**src/rtl/immgen_pkg.sv**
```systemverilog
// Shared types and opcode constants for the
// pipelined immediate generator.
package immgen_pkg;

  typedef enum logic [2:0] {
    IMM_I    = 3'd0,
    IMM_S    = 3'd1,
    IMM_B    = 3'd2,
    IMM_U    = 3'd3,
    IMM_J    = 3'd4,
    IMM_Z    = 3'd5,
    IMM_NONE = 3'd7
  } fmt_t;

  localparam logic [4:0] OPC_LOAD   = 5'b00000;
  localparam logic [4:0] OPC_OPIMM  = 5'b00100;
  localparam logic [4:0] OPC_JALR   = 5'b11001;
  localparam logic [4:0] OPC_STORE  = 5'b01000;
  localparam logic [4:0] OPC_BRANCH = 5'b11000;
  localparam logic [4:0] OPC_LUI    = 5'b01101;
  localparam logic [4:0] OPC_AUIPC  = 5'b00101;
  localparam logic [4:0] OPC_JAL    = 5'b11011;
  localparam logic [4:0] OPC_SYSTEM = 5'b11100;

endpackage

```
**src/rtl/immgen_decode.sv**
```systemverilog
// Combinational RV32I/RV64I immediate decoder:
// instruction word -> extended immediate, format, illegal flag.
module immgen_decode
  import immgen_pkg::*;
#(
  parameter int XLEN = 32
) (
  input  logic [31:0]     inst,
  output logic [XLEN-1:0] imm,
  output fmt_t            fmt,
  output logic            illegal
);

  logic [4:0]  opc;
  logic        ok;
  logic        is_i, is_s, is_b;
  logic        is_u, is_j, is_z;
  logic [31:0] v;

  assign opc  = inst[6:2];
  assign ok   = (inst[1:0] == 2'b11);
  assign is_i = ok && (opc == OPC_LOAD ||
                       opc == OPC_OPIMM ||
                       opc == OPC_JALR);
  assign is_s = ok && (opc == OPC_STORE);
  assign is_b = ok && (opc == OPC_BRANCH);
  assign is_u = ok && (opc == OPC_LUI ||
                       opc == OPC_AUIPC);
  assign is_j = ok && (opc == OPC_JAL);
  assign is_z = ok && (opc == OPC_SYSTEM);

  // Build a 32-bit value, then sign-extend to XLEN.
  always_comb begin
    v       = '0;
    fmt     = IMM_NONE;
    illegal = 1'b0;
    unique case (1'b1)
      is_i: begin
        v   = {{20{inst[31]}}, inst[31:20]};
        fmt = IMM_I;
      end
      is_s: begin
        v   = {{20{inst[31]}}, inst[31:25],
               inst[11:7]};
        fmt = IMM_S;
      end
      is_b: begin
        v   = {{19{inst[31]}}, inst[31], inst[7],
               inst[30:25], inst[11:8], 1'b0};
        fmt = IMM_B;
      end
      is_u: begin
        v   = {inst[31:12], 12'b0};
        fmt = IMM_U;
      end
      is_j: begin
        v   = {{11{inst[31]}}, inst[31],
               inst[19:12], inst[20],
               inst[30:21], 1'b0};
        fmt = IMM_J;
      end
      is_z: begin
        v   = {27'b0, inst[19:15]};
        fmt = IMM_Z;
      end
      default: illegal = 1'b1;
    endcase
    imm = XLEN'($signed(v));
  end

endmodule

```
**src/rtl/immgen_pipe.sv**
```systemverilog
// Immediate generator stage with valid/ready handshake
// and optional two-entry skid buffer (SKID=1).
module immgen_pipe
  import immgen_pkg::*;
#(
  parameter int XLEN  = 32,
  parameter int TAG_W = 32,
  parameter bit SKID  = 1'b1
) (
  input  logic             clk,
  input  logic             rst_n,
  input  logic             in_valid,
  output logic             in_ready,
  input  logic [31:0]      in_inst,
  input  logic [TAG_W-1:0] in_tag,
  output logic             out_valid,
  input  logic             out_ready,
  output logic [XLEN-1:0]  out_imm,
  output logic [2:0]       out_fmt,
  output logic             out_illegal,
  output logic [TAG_W-1:0] out_tag
);

  typedef struct packed {
    logic [XLEN-1:0]  imm;
    fmt_t             fmt;
    logic             ill;
    logic [TAG_W-1:0] tag;
  } ent_t;

  localparam ent_t RST_ENT = '{
    imm: '0, fmt: IMM_NONE, ill: 1'b0, tag: '0
  };

  ent_t d, m, s;
  logic m_valid, s_valid;
  logic accept;

  immgen_decode #(.XLEN(XLEN)) u_dec (
    .inst    (in_inst),
    .imm     (d.imm),
    .fmt     (d.fmt),
    .illegal (d.ill)
  );
  assign d.tag = in_tag;

  assign in_ready = SKID ? !s_valid
                         : (!m_valid || out_ready);
  assign accept   = in_valid && in_ready;

  always_ff @(posedge clk or negedge rst_n) begin
    if (!rst_n) begin
      m       <= RST_ENT;
      s       <= RST_ENT;
      m_valid <= 1'b0;
      s_valid <= 1'b0;
    end else if (SKID) begin
      if (!m_valid || out_ready) begin
        if (s_valid) begin
          m       <= s;
          s_valid <= 1'b0;
        end else begin
          m_valid <= accept;
          if (accept) m <= d;
        end
      end else if (accept) begin
        // Main is stalled: park the new entry in skid.
        s       <= d;
        s_valid <= 1'b1;
      end
    end else begin
      if (accept) begin
        m       <= d;
        m_valid <= 1'b1;
      end else if (out_ready) begin
        m_valid <= 1'b0;
      end
    end
  end

  assign out_valid   = m_valid;
  assign out_imm     = m.imm;
  assign out_fmt     = m.fmt;
  assign out_illegal = m.ill;
  assign out_tag     = m.tag;

endmodule

```
**config.mk**
```make
export PLATFORM = ihp-sg13g2
export DESIGN_NAME = immgen_pipe
export DESIGN_NICKNAME = d
export VERILOG_FILES = /design/src/rtl/immgen_pkg.sv /design/src/rtl/immgen_decode.sv /design/src/rtl/immgen_pipe.sv
export SDC_FILE = /design/constraint.sdc
export NUM_CORES = 1
export LEC_CHECK = 0
export BUFFER_PORTS_ARGS = -buffer_cell sg13g2_buf_2
export CAP_MARGIN = 20
export CORE_ASPECT_RATIO = 0.8
export CORE_MARGIN = 20
export CORE_UTILIZATION = 60
export DETAILED_ROUTE_END_ITERATION = 12
export PLACE_DENSITY_LB_ADDON = 0.1
export SETUP_SLACK_MARGIN = 0.02
export SLEW_MARGIN = 30
export SYNTH_ARGS = -nofsm -noshare
export SYNTH_HDL_FRONTEND = slang
export SYNTH_SLANG_ARGS = --single-unit
```
**constraint.sdc**
```tcl
create_clock -name clk -period 3.7 [get_ports clk]
set_clock_uncertainty 0.2 [all_clocks]
set_input_delay 0.37 -clock clk [delete_from_list [all_inputs] [get_ports clk]]
set_output_delay 0.37 -clock clk [all_outputs]
set_load 0.01 [all_outputs]
```
**ihp-sg13g2_excerpts/config.mk**
```make
# Excerpt of ihp-sg13g2/config.mk
# A value set with ?= is a default, which the design's own settings replace.
export DONT_USE_CELLS += \
sg13g2_lgcp_1 \
sg13g2_sighold \
sg13g2_slgcp_1 \
sg13g2_dfrbp_2
export MIN_ROUTING_LAYER    ?= Metal2
export MAX_ROUTING_LAYER    ?= Metal5
```
**ihp-sg13g2_excerpts/tech.lef**
```lef
# Excerpt of ihp-sg13g2/lef/sg13g2_tech.lef
LAYER Metal2
  TYPE ROUTING ;
  DIRECTION VERTICAL ;
  PITCH 0.48 ;
  WIDTH 0.20 ;
END Metal2
LAYER Metal3
  TYPE ROUTING ;
  DIRECTION HORIZONTAL ;
  PITCH 0.42 ;
  WIDTH 0.20 ;
END Metal3
LAYER Metal4
  TYPE ROUTING ;
  DIRECTION VERTICAL ;
  PITCH 0.48 ;
  WIDTH 0.20 ;
END Metal4
LAYER Metal5
  TYPE ROUTING ;
  DIRECTION HORIZONTAL ;
  PITCH 0.42 ;
  WIDTH 0.20 ;
END Metal5
# Excerpt of ihp-sg13g2/lef/sg13g2_stdcell.lef
SITE CoreSite
  CLASS CORE ;
  SIZE 0.48 BY 3.78 ;
END CoreSite
```
**ihp-sg13g2_excerpts/setRC.tcl**
```tcl
# Excerpt of ihp-sg13g2/setRC.tcl
# Resistance in kohm and capacitance in pF, per um of wire. Final timing uses extracted values instead.
set_layer_rc -layer Metal2 -resistance 2.53519E-03 -capacitance 1.69121E-04
set_layer_rc -layer Metal3 -resistance 1.54329E-03 -capacitance 1.82832E-04
set_layer_rc -layer Metal4 -resistance 6.31424E-04 -capacitance 1.66454E-04
set_layer_rc -layer Metal5 -resistance 6.84051E-04 -capacitance 8.57431E-05
set_wire_rc -signal -resistance 2.07259E-03 -capacitance 1.73072E-04
set_wire_rc -clock -resistance 2.48603E-03 -capacitance 1.44812E-04
```
**ihp-sg13g2_excerpts/cells.lib**
```liberty
/* Excerpt of the cell library that the flow read, with its values unchanged. It holds, for a
   selection of cell families, the type with the most total area after synthesis of run 1. Some
   cells of the worst setup path after layout of run 1 are included. Delay tables are given for some
   arcs of that path, cut to the rows and columns near its slews and loads. Of an arc's conditions,
   only those that set its delay on the path are kept. The other tables are samples, cut to their
   first index points. Everything else is left out. */
/* ihp-sg13g2/lib/sg13g2_stdcell_typ_1p20V_25C.lib */
library (sg13g2_stdcell_typ_1p20V_25C) {
  delay_model : table_lookup;
  capacitive_load_unit (1,pf);
  leakage_power_unit : "1pW";
  time_unit : "1ns";
  voltage_unit : "1V";
  nom_temperature : 25;
  nom_voltage : 1.2;
  operating_conditions (sg13g2_stdcell_typ_1p20V_25C) {
    process : 1;
    temperature : 25;
    voltage : 1.2;
  }
  power_lut_template (POWER_7x7ds1) {
    variable_1 : input_transition_time;
    variable_2 : total_output_net_capacitance;
  }
  lu_table_template (TIMING_DELAY_7x7ds1) {
    variable_1 : input_net_transition;
    variable_2 : total_output_net_capacitance;
  }
  power_lut_template (passive_POWER_7x1ds1) {
    variable_1 : input_transition_time;
  }
  cell (sg13g2_a21oi_1) {
    area : 9.072;
    cell_leakage_power : 114.477;
    pin (Y) {
      direction : "output";
      function : "!((A1*A2)+B1)";
    }
    pin (A1) {
      direction : "input";
      capacitance : 0.00301392;
      rise_capacitance : 0.00298592;
      fall_capacitance : 0.00304192;
    }
    pin (A2) {
      direction : "input";
      capacitance : 0.00304949;
      rise_capacitance : 0.00309582;
      fall_capacitance : 0.00300316;
    }
    pin (B1) {
      direction : "input";
      capacitance : 0.00287829;
      rise_capacitance : 0.0029488;
      fall_capacitance : 0.00280779;
    }
  }
  cell (sg13g2_buf_2) {
    area : 9.072;
    pin (X) {
      direction : "output";
      function : "A";
      timing () {
        related_pin : "A";
        timing_sense : positive_unate;
        timing_type : combinational;
        cell_fall (TIMING_DELAY_7x7ds1) {
          index_1 ("0.0186, 0.0966");
          index_2 ("0.001, 0.0468");
          values ( \
            "0.0610477, 0.122568", \
            "0.0973287, 0.160149" \
          );
        }
      }
    }
    pin (A) {
      direction : "input";
      capacitance : 0.00261926;
      rise_capacitance : 0.002663;
      fall_capacitance : 0.00257552;
    }
  }
  cell (sg13g2_dfrbpq_1) {
    area : 48.9888;
    cell_leakage_power : 510.516;
    pin (Q) {
      direction : "output";
      function : "IQ";
    }
    pin (CLK) {
      direction : "input";
      capacitance : 0.00276968;
      rise_capacitance : 0.00296935;
      fall_capacitance : 0.00253673;
      internal_power () {
        rise_power (passive_POWER_7x1ds1) {
          index_1 ("0.0186, 0.0966, 0.174");
          values ( \
            "0.0110468, 0.0106605, 0.0106869" \
          );
        }
      }
    }
    pin (D) {
      direction : "input";
      capacitance : 0.00141962;
      rise_capacitance : 0.00140953;
      fall_capacitance : 0.00142972;
    }
    pin (RESET_B) {
      direction : "input";
      capacitance : 0.00508666;
      rise_capacitance : 0.00509659;
      fall_capacitance : 0.00507838;
    }
    ff (IQ,IQN) {
      clear : "RESET_B'";
      clocked_on : "CLK";
      next_state : "D";
    }
  }
  cell (sg13g2_mux2_1) {
    area : 18.144;
    cell_leakage_power : 246.339;
    pin (X) {
      direction : "output";
      function : "(!S*A0)+(S*A1)";
      internal_power () {
        related_pin : "S";
        rise_power (POWER_7x7ds1) {
          index_1 ("0.0186, 0.0966");
          index_2 ("0.001, 0.0234, 0.039");
          values ( \
            "0.00907677, 0.00945737, 0.00948487", \
            "0.00898543, 0.00934673, 0.00940513" \
          );
        }
      }
    }
    pin (A0) {
      direction : "input";
      capacitance : 0.00278055;
      rise_capacitance : 0.00282301;
      fall_capacitance : 0.00273808;
    }
    pin (A1) {
      direction : "input";
      capacitance : 0.00288461;
      rise_capacitance : 0.0029269;
      fall_capacitance : 0.00284232;
    }
    pin (S) {
      direction : "input";
      capacitance : 0.00505031;
      rise_capacitance : 0.00509659;
      fall_capacitance : 0.00500403;
    }
  }
  cell (sg13g2_nand2_1) {
    area : 7.2576;
    cell_leakage_power : 81.2456;
    pin (Y) {
      direction : "output";
      function : "!(A*B)";
      timing () {
        related_pin : "B";
        timing_sense : negative_unate;
        timing_type : combinational;
        cell_fall (TIMING_DELAY_7x7ds1) {
          index_1 ("0.0966, 0.174");
          index_2 ("0.001, 0.0234");
          values ( \
            "0.0596944, 0.16506", \
            "0.0739712, 0.196359" \
          );
        }
      }
    }
    pin (A) {
      direction : "input";
      capacitance : 0.00288593;
      rise_capacitance : 0.00292764;
      fall_capacitance : 0.00284422;
    }
    pin (B) {
      direction : "input";
      capacitance : 0.00297812;
      rise_capacitance : 0.00309603;
      fall_capacitance : 0.0028602;
    }
  }
  cell (sg13g2_nor2_1) {
    area : 7.2576;
    pin (Y) {
      direction : "output";
      function : "!(A+B)";
      timing () {
        related_pin : "B";
        timing_sense : negative_unate;
        timing_type : combinational;
        cell_rise (TIMING_DELAY_7x7ds1) {
          index_1 ("0.0186, 0.0966, 0.174");
          index_2 ("0.001, 0.0234");
          values ( \
            "0.0354437, 0.167884", \
            "0.0583183, 0.203188", \
            "0.0706742, 0.236449" \
          );
        }
      }
    }
    pin (A) {
      direction : "input";
      capacitance : 0.00304068;
      rise_capacitance : 0.00301218;
      fall_capacitance : 0.00306918;
    }
    pin (B) {
      direction : "input";
      capacitance : 0.00291906;
      rise_capacitance : 0.00299277;
      fall_capacitance : 0.00284534;
    }
  }
  cell (sg13g2_o21ai_1) {
    area : 9.072;
    cell_leakage_power : 126.64;
    pin (Y) {
      direction : "output";
      function : "!((A1+A2)*B1)";
      timing () {
        related_pin : "B1";
        timing_sense : negative_unate;
        timing_type : combinational;
        when : "(!A1 * A2)";
        cell_rise (TIMING_DELAY_7x7ds1) {
          index_1 ("0.0186, 0.0966, 0.174");
          index_2 ("0.001, 0.0234, 0.039");
          values ( \
            "0.0262113, 0.103863, 0.156151", \
            "0.049992, 0.147256, 0.200681", \
            "0.0625123, 0.18345, 0.241251" \
          );
        }
      }
    }
    pin (A1) {
      direction : "input";
      capacitance : 0.00337155;
      rise_capacitance : 0.00346418;
      fall_capacitance : 0.00327892;
    }
    pin (A2) {
      direction : "input";
      capacitance : 0.0033406;
      rise_capacitance : 0.00352754;
      fall_capacitance : 0.00315366;
    }
    pin (B1) {
      direction : "input";
      capacitance : 0.00320963;
      rise_capacitance : 0.00329962;
      fall_capacitance : 0.00311964;
    }
  }
  cell (sg13g2_or2_1) {
    area : 9.072;
    pin (X) {
      direction : "output";
      function : "(A+B)";
      timing () {
        related_pin : "B";
        timing_sense : positive_unate;
        timing_type : combinational;
        cell_rise (TIMING_DELAY_7x7ds1) {
          index_1 ("0.0966, 0.174");
          index_2 ("0.001, 0.0234");
          values ( \
            "0.0863646, 0.152687", \
            "0.107793, 0.174958" \
          );
        }
      }
    }
    pin (A) {
      direction : "input";
      capacitance : 0.00246875;
      rise_capacitance : 0.0024593;
      fall_capacitance : 0.00247819;
    }
    pin (B) {
      direction : "input";
      capacitance : 0.00229712;
      rise_capacitance : 0.00234896;
      fall_capacitance : 0.00224527;
    }
  }
}
```
Use of the excerpt's cells after synthesis of run 1
{"cell": "dfrbpq_1", "count": 138, "total_area_um2": 6760.5}
{"cell": "mux2_1", "count": 38, "total_area_um2": 689.5}
{"cell": "o21ai_1", "count": 69, "total_area_um2": 626.0}
{"cell": "nand2_1", "count": 79, "total_area_um2": 573.4}
{"cell": "a21oi_1", "count": 43, "total_area_um2": 390.1}
{"cell": "buf_2", "count": 14, "total_area_um2": 127.0}
{"cell": "nor2_1", "count": 12, "total_area_um2": 87.1}
{"cell": "or2_1", "count": 6, "total_area_um2": 54.4}
{"cell": "other types (26)", "count": 248, "total_area_um2": 2477.3}
{"cell": "total", "count": 647, "total_area_um2": 11785.2}

Worst setup path after layout of run 1, arc by arc
Extracted parasitics: loads include the wires, and delays are computed at the effective capacitance, not at the whole load.
{"block": "layout_path_start", "kind": "input to register", "input_arrival_ns": 0.3700}
{"cell": "dlygate4sd3_1", "arc": "A -> X", "edge_in_out": "fall -> fall", "wire_delay_in_ns": 0.0001, "input_slew_ns": 0.0001, "load_pF": 0.0049, "arc_delay_ns": 0.3624}
{"cell": "buf_2", "arc": "A -> X", "edge_in_out": "fall -> fall", "wire_delay_in_ns": 0.0000, "input_slew_ns": 0.0422, "load_pF": 0.0114, "arc_delay_ns": 0.0861}
{"cell": "nor2_1", "arc": "B -> Y", "edge_in_out": "fall -> rise", "wire_delay_in_ns": 0.0001, "input_slew_ns": 0.0304, "load_pF": 0.0108, "arc_delay_ns": 0.0973}
{"cell": "or2_1", "arc": "B -> X", "edge_in_out": "rise -> rise", "wire_delay_in_ns": 0.0001, "input_slew_ns": 0.1112, "load_pF": 0.0124, "arc_delay_ns": 0.1241}
{"cell": "buf_1", "arc": "A -> X", "edge_in_out": "rise -> rise", "wire_delay_in_ns": 0.0001, "input_slew_ns": 0.0613, "load_pF": 0.0287, "arc_delay_ns": 0.1483}
{"cell": "buf_1", "arc": "A -> X", "edge_in_out": "rise -> rise", "wire_delay_in_ns": 0.0006, "input_slew_ns": 0.1228, "load_pF": 0.0275, "arc_delay_ns": 0.1676}
{"cell": "buf_1", "arc": "A -> X", "edge_in_out": "rise -> rise", "wire_delay_in_ns": 0.0004, "input_slew_ns": 0.1183, "load_pF": 0.0290, "arc_delay_ns": 0.1706}
{"cell": "buf_1", "arc": "A -> X", "edge_in_out": "rise -> rise", "wire_delay_in_ns": 0.0006, "input_slew_ns": 0.1246, "load_pF": 0.0267, "arc_delay_ns": 0.1662}
{"cell": "buf_1", "arc": "A -> X", "edge_in_out": "rise -> rise", "wire_delay_in_ns": 0.0002, "input_slew_ns": 0.1153, "load_pF": 0.0354, "arc_delay_ns": 0.1876}
{"cell": "nand2_1", "arc": "B -> Y", "edge_in_out": "rise -> fall", "wire_delay_in_ns": 0.0004, "input_slew_ns": 0.1497, "load_pF": 0.0064, "arc_delay_ns": 0.0974}
{"cell": "o21ai_1", "arc": "B1 -> Y", "edge_in_out": "fall -> rise", "wire_delay_in_ns": 0.0001, "input_slew_ns": 0.0605, "load_pF": 0.0191, "arc_delay_ns": 0.1100}
{"block": "layout_capture", "arrival_ns": 2.0909, "required_time_ns": 3.6911, "path_slack_ns": 1.6002}

==> results of run 1 <==
-- placed cells by master, fill, tap and decap left out, types with 8 or more instances in the layout --
cell type | netlist | final
buf_1 | 19 | 77
a221oi_1 | 22 | 22
inv_1 | 57 | 67
nor2_1 | 12 | 12
nor3_1 | 21 | 21
buf_16 | 1 | 16
and2_1 | 38 | 38
a21o_1 | 8 | 8
mux2_1 | 38 | 38
buf_8 | 7 | 33
buf_2 | 14 | 138
dfrbpq_1 | 138 | 138
a22oi_1 | 31 | 31
nand2_1 | 79 | 79
a21oi_1 | 43 | 43
dlygate4sd3_1 | 0 | 28
o21ai_1 | 69 | 69
-- worst paths after layout --
path,end,cells past startpoint,from
setup reg to reg,out_tag[3]$_DFFE_PN0P_,10,out_valid$_DFFE_PN0P_
max in group asynchronous,out_imm[19]$_DFFE_PN0P_,5,rst_n
hold reg to reg,out_tag[31]$_DFFE_PN0P_,2,out_tag[31]$_DFFE_PN0P_
hold / removal,s[54]$_DFFE_PN0P_,3,in_inst[18]
setup / recovery,out_tag[3]$_DFFE_PN0P_,11,in_valid
min in group asynchronous,out_tag[20]$_DFFE_PN0P_,1,rst_n
-- sequential cells by signal (all words and copies together), names as in the netlist --
signal / flops
s: 68
out_valid: 1
out_illegal: 1
out_fmt: 3
out_tag: 32
out_imm: 32
s_valid: 1
-- final cells by class --
class / instances / share of cell area [%]
Timing Repair Buffer: 243 / 15.13
Clock inverter: 10 / 0.3631
Inverter: 58 / 2.118
Sequential cell: 138 / 45.09
Multi-Input combinational cell: 400 / 27.27
Clock buffer: 49 / 10.03
-- power by group --
group / internal [uW] / switching, uW
registers: 2390 / 97.8
logic: 256 / 279
clock network: 1290 / 550
total: 3930 / 926
-- worst reg2reg max path, stage by stage, from the launching register on --
cell and delay [ns]:
dfrbpq_1 0.21, nor2b_1 0.14, buf_1 0.18, or2_1 0.15
buf_1 0.15, buf_1 0.17, buf_1 0.17, buf_1 0.17
buf_1 0.19, nand2_1 0.10, o21ai_1 0.11
-- per-layer routing --
metal,vias to the layer above,wire length (um),track usage [%]
Metal1,2831,-,-
Metal2,2636,13450,26.65
Metal3,146,10990,16.04
Metal4,0,824,0.4388
Metal5,-,0,0
-- repair_timing --
action / in CTS / in global routing
setup endpoints to repair: 0 / 0
resized for setup: 0 / 0
hold endpoints to repair: 27 / 4
hold buffers: 24 / 4
-- metrics by stage --
| stage | hold WS, ns | total power (uW) | util (%) | std cells |
|---|---|---|---|---|
| 5_1_grt | 0.002511 | 5014 | 79.21 | 898 |
| 6_report | 0.01291 | 4858 | 79.21 | 898 |
| 2_1_floorplan | 0.06129 | 2773 | - | 647 |
| 3_3_place_gp | 0.07050 | 2987 | 68.56 | 811 |
| 4_1_cts | 0.001402 | 4867 | 78.86 | 894 |
| 3_5_place_dp | 0.07492 | 3012 | 68.56 | 811 |
-- kinds of logic (layout without fill, tap and decap cells) --
| kind of cell | count (synthesis) | in the layout | share of synthesized area [%] |
|---|---|---|---|
| multiplexers | 38 | 38 | 5.850 |
| flip-flops | 138 | 138 | 57.36 |
| buffers and inverters | 109 | 360 | 7.960 |
| AO/OA/AOI/OAI | 174 | 174 | 15.17 |
| AND/OR/NAND/NOR | 188 | 188 | 13.66 |
==> impl_metrics.json, run 1 <==
{
  "status": "finished with violations",
  "violations": "max-fanout violations",
  "yosysMostFrequentCell": "dfrbpq_1",
  "multi_input_area_mm2": 0.004088,
  "drtIter0Drc": 334,
  "placed_cell_area_mm2": 0.01298,
  "grt_overflow": 0,
  "required_ns": 3.69,
  "die_h_um": 165.4,
  "final_net_count": 958,
  "cts_sinks": 138,
  "start_util_pct": 62.27,
  "synth_area_leaders": "dfrbpq_1, mux2_1, o21ai_1",
  "syn_area_per_cell_um2": 18.22,
  "cp-start-kind": "primary input",
  "clk_pin_slew_worst_paths_ns": 0.03,
  "syn_nets": 715,
  "synth_ff_type": "dfrbpq_1",
  "tritoncts": "done",
  "max_stage_delay_ns": 0.36,
  "register_area_mm2": 0.006760,
  "crit_slowest_cell": "dlygate4sd3_1",
  "path_class": "primary input to register",
  "coreArea_mm2": 0.01893,
  "crit_family": "buffers and inverters",
  "path_buf_inv": 7,
  "finalMaxSlewViolations": 0,
  "wl_per_cell_um": 28.14,
  "synthTopCellsByCount": "dfrbpq_1, nand2_1, o21ai_1, inv_1, a21oi_1",
  "synth-seq-cells": 138,
  "netlist_instances": 647,
  "io_buffers": 137,
  "synth_top_area_share_pct": 57.36,
  "fin_area_mm2": 0.01499,
  "ctsRootBufferMaster": "buf_8",
  "fmax_mhz": 476.2,
  "r2r_setup_slack_ns": 1.61,
  "tightest_slew_ns": 0.3662,
  "crit_chain": "dlygate4sd3_1 -> buf_2 -> nor2_1 -> or2_1 -> buf_1 -> buf_1 -> buf_1 -> buf_1 -> buf_1 -> nand2_1 -> o21ai_1",
  "drv_cap": 0,
  "first_pass_iters": 4,
  "power_density_mw_per_mm2": 324.1,
  "die_x_um": 196.7,
  "setup-tns-final_ns": 0,
  "drt-total-wl_um": 25270,
  "setup_viol": 0,
  "finalHoldViolCount": 0,
  "cts_max_path_buffers": 3,
  "grt_pass1_wl_um": 39180,
  "via_per_inst": 6.251,
  "synth.distinct_cells": 34,
  "postCtsSetupRepairBufs": 0,
  "dp_hpwl_um": 18550,
  "track_usage_pct": 10.41,
  "max_slew_margin_pct": 85.39,
  "cellLeakagePower_uw": 0.3686,
  "grt_pass1_vias": 5826,
  "cts_max_level": 5,
  "die_area_mm2": 0.03253,
  "rows": 32,
  "setup_slack_ns": 1.600,
  "worstSkewPairLatency_ns": 0.37,
  "arrival_ns": 2.09,
  "ys_warn_count": 1,
  "antenna_found_initial": 1,
  "yosysSeqAreaShare_pct": 57.36,
  "drive_above_1_share_pct": 21.71,
  "worstSetupEndpointType": "register",
  "min_period_ns": 2.100,
  "fin_crit_sh_pct": 56.75,
  "rsz0062_at_grt": "no",
  "fillCellCount": 758,
  "ir_drop_uv": 3636,
  "insertedDiodeCount": 0,
  "vias": 5613,
  "crit_top_cell": "buf_1",
  "place_congestion": 0.5279,
  "critPathMaxFanout": 8,
  "syn_area_mm2": 0.01179,
  "numCtsBuffers": 49,
  "grt_max_degree": 17,
  "synth_top_cell_by_area": "dfrbpq_1",
  "ant_nets": 0,
  "nWellTaps": 0,
  "drv_fanout": 1,
  "ios": 138,
  "synthToLayoutAreaGrowth_pct": 27.20,
  "post-place-ws_ns": 1.559,
  "drc": 0,
  "hold_path_class": "primary input to register"
}
Note: power is estimated with default switching activity, not from simulation.
==> run 2, diff against run 1 <==
--- a/config.mk
+++ b/config.mk
@@ -5,11 +5,12 @@
 export SDC_FILE = /design/constraint.sdc
 export NUM_CORES = 1
 export LEC_CHECK = 0
+export ABC_AREA = 1
 export BUFFER_PORTS_ARGS = -buffer_cell sg13g2_buf_2
 export CAP_MARGIN = 20
 export CORE_ASPECT_RATIO = 0.8
 export CORE_MARGIN = 20
-export CORE_UTILIZATION = 60
+export CORE_UTILIZATION = 56
 export DETAILED_ROUTE_END_ITERATION = 12
 export PLACE_DENSITY_LB_ADDON = 0.1
 export SETUP_SLACK_MARGIN = 0.02
==> constraint.sdc (replaced) <==
create_clock -name clk -period 2 [get_ports clk]
set_clock_uncertainty 0.2 [all_clocks]
set_input_delay 0.2 -clock clk [delete_from_list [all_inputs] [get_ports clk]]
set_output_delay 0.2 -clock clk [all_outputs]
set_load 0.01 [all_outputs]
==> run 2 against run 1 <==
Effect of this change: the flow still finishes with violations (max-fanout violations); non-clock buffer count grew 47; critical path type unchanged; critical path depth is the same; power grew 85%; utilization shrank 2.7 points; synthesized area grew 2.4%; clock power grew 84%; critical endpoint is now s[54]$_DFFE_PN0P_; sequential share of layout area shrank 3.1 points; via count grew 6.7%; final area grew 7.3%; flip-flop and latch count is the same; largest power group unchanged.
==> impl_metrics.json, run 2 <==
{
  "holdBufCountCts": 58,
  "synth-seq-cells": 138,
  "synth_ff_type": "dfrbpq_1",
  "first_pass_iters": 5,
  "wl_per_cell_um": 24.80,
  "ir_drop_uv": 7301,
  "die_area_mm2": 0.03496,
  "cp-start-kind": "primary input",
  "ant_nets": 0,
  "antenna_found_initial": 0,
  "r2r-end": "s[54]$_DFFE_PN0P_",
  "min_period_ns": 1.677,
  "cellLeakagePower_uw": 0.4565,
  "coreArea_mm2": 0.02104,
  "max_stage_delay_ns": 0.37,
  "synth_area_leaders": "dfrbpq_1, nand2_1, o21ai_1",
  "highest_layer": "Metal5",
  "die_h_um": 171.3,
  "synthTopCellsByCount": "nand2_1, dfrbpq_1, o21ai_1, inv_1, a21oi_1",
  "finalMaxSlewViolations": 0,
  "syn_area_mm2": 0.01206,
  "synth_top_area_share_pct": 56.04,
  "ys_warn_count": 1,
  "syn_area_per_cell_um2": 16.21,
  "cts_sinks": 138,
  "path_class": "primary input to register",
  "place_congestion": 0.5826,
  "netlist_instances": 744,
  "switching_share_pct": 18.98,
  "layout_commonest_cell": "nand2_1",
  "drive_above_1_share_pct": 20.31,
  "ios": 138,
  "fin_area_mm2": 0.01609,
  "utilization_pct": 76.51,
  "io_buffers": 137,
  "crit_chain": "dlygate4sd3_1 -> buf_2 -> inv_1 -> nand2_1 -> inv_1 -> nand2_1 -> inv_1 -> buf_1 -> buf_1 -> and3_1 -> a21oi_1",
  "placed_cell_area_mm2": 0.01359,
  "arrival_ns": 1.71,
  "setup_viol": 0,
  "cts_max_level": 5,
  "largest_register": "s",
  "syn_nets": 812,
  "clk_pin_slew_worst_paths_ns": 0.03,
  "rows": 34,
  "yosysMostFrequentCell": "nand2_1",
  "largest_register_ffs": 68,
  "seqPwrFrac_pct": 50.6,
  "holdPathEnd": "s[38]$_DFFE_PN0P_",
  "p_clk_share_pct": 37.7,
  "yosysSeqAreaShare_pct": 56.04,
  "max_slew_margin_pct": 89.56,
  "grt_pass1_wl_um": 40530,
  "ctsRootBufferMaster": "buf_8",
  "track_usage_pct": 9.907,
  "p_sw_uw": 1706,
  "power_density_mw_per_mm2": 558.4,
  "cts_max_path_buffers": 3,
  "whs_ns": 0.01842,
  "wl_metal4_um": 622,
  "p_comb_share_pct": 11.7,
  "required_ns": 2.03,
  "crit_top_cell": "inv_1",
  "grt_pass1_vias": 6298,
  "r2r_start": "s_valid$_DFFE_PN0P_",
  "drt-total-wl_um": 26010,
  "crit_slowest_cell": "dlygate4sd3_1",
  "synthToLayoutAreaGrowth_pct": 33.40,
  "hold_path_class": "primary input to register",
  "synth.distinct_cells": 23,
  "violations": "max-fanout violations",
  "grt_max_degree": 17,
  "fmax_mhz": 596.3,
  "r2r_setup_slack_ns": 0.37,
  "grt_overflow": 0,
  "fin_crit_sh_pct": 83.85,
  "synth_top_cell_by_area": "dfrbpq_1",
  "drc": 0,
  "insertedDiodeCount": 0,
  "dp_hpwl_um": 19110,
  "finalHoldViolCount": 0,
  "ctsResizeCount": 0,
  "worstSkewPairLatency_ns": 0.36,
  "setup-tns-final_ns": 0,
  "drtIter0Drc": 303,
  "drv_fanout": 1,
  "critPathMaxFanout": 8,
  "rsz0062_at_grt": "no",
  "r2r_cells": 7,
  "worstSetupEndpointType": "register",
  "p_total_uw": 8987,
  "tritoncts": "done",
  "metal2_length_um": 13710,
  "final_net_count": 1109,
  "tightest_slew_ns": 0.2617,
  "die_x_um": 204.1,
  "final_cell_mix": "nand2_1, buf_2, dfrbpq_1, o21ai_1",
  "drv_cap": 0,
  "min_from": "in_inst[9]",
  "p_int_uw": 7280,
  "via_per_inst": 5.707,
  "whs_path_depth": 5,
  "vias": 5987,
  "status": "finished with violations",
  "nWellTaps": 0,
  "wl_metal3_um": 11680,
  "postCtsSetupRepairBufs": 0,
  "start_util_pct": 57.35,
  "numCtsBuffers": 49
}
## run 2: kinds of logic (layout without fill, tap and decap cells)
family                 Yosys count  after routing  share of synthesized area (%)
AOI/OAI and AO/OA              158            158                          11.98
buffers and inverters          127            432                          7.460
DFF                            138            138                          56.04
muxes                           42             42                          6.317
and+or+nand+nor                279            279                          18.20
## run 2: per-layer routing
metal | track usage [%] | vias up
Metal1 | - | 3117
Metal2 | 24.82 | 2749
Metal5 | 0 | -
Metal4 | 0.02593 | 2
Metal3 | 15.89 | 119
## run 2: layout make-up
| type | count | area (um^2) |
|---|---|---|
| clock buffers | 49 | 1504 |
| fillers | 849 | 4942 |
| clock inverters | 10 | 54.43 |
| inverters | 83 | 464.5 |
| repair buffers | 290 | 2907 |
| flip-flops and latches | 138 | 6760 |
| multi-input cells | 479 | 4404 |
## run 2: power by group through the flow
| stage | sequential (uW) | clock, uW | combinational (uW) |
|---|---|---|---|
| 6_report | 4550 | 3390 | 1050 |
| 5_1_grt | 4590 | 3540 | 1170 |
| 4_1_cts | 4550 | 3400 | 1060 |
| 3_5_place_dp | 4570 | 0 | 981 |
| 3_3_place_gp | 4560 | 0 | 959 |
| 2_1_floorplan | 4590 | 0 | 483 |
## run 2: worst max path at each step
stage | depth (start not counted) | startpoint | endpoint
after detailed placement | 9 | in_valid | s[54]$_DFFE_PN0P_
after global routing | 7 | s_valid$_DFFE_PN0P_ | out_tag[24]$_DFFE_PN0P_
after CTS | 11 | out_ready | s[54]$_DFFE_PN0P_
after floorplan | 11 | in_inst[2] | out_imm[29]$_DFFE_PN0P_
after global placement | 8 | out_ready | out_tag[20]$_DFFE_PN0P_
final | 11 | out_ready | s[54]$_DFFE_PN0P_
## run 2: critical path: cells and delay by family
family | cells | cell delay [ns]
simple gates | 3 | 0.38
compound gates | 1 | 0.03
buf+inv | 7 | 1.09
## run 2: metrics by stage
| step | instances | worst slack, ns |
|---|---|---|
| after floorplan | 744 | 0.7827 |
| after global placement | 932 | 0.4193 |
| after detailed placement | 932 | 0.3875 |
| after CTS | 1049 | 0.3732 |
| after global routing | 1049 | 0.2421 |
| final | 1049 | 0.3231 |
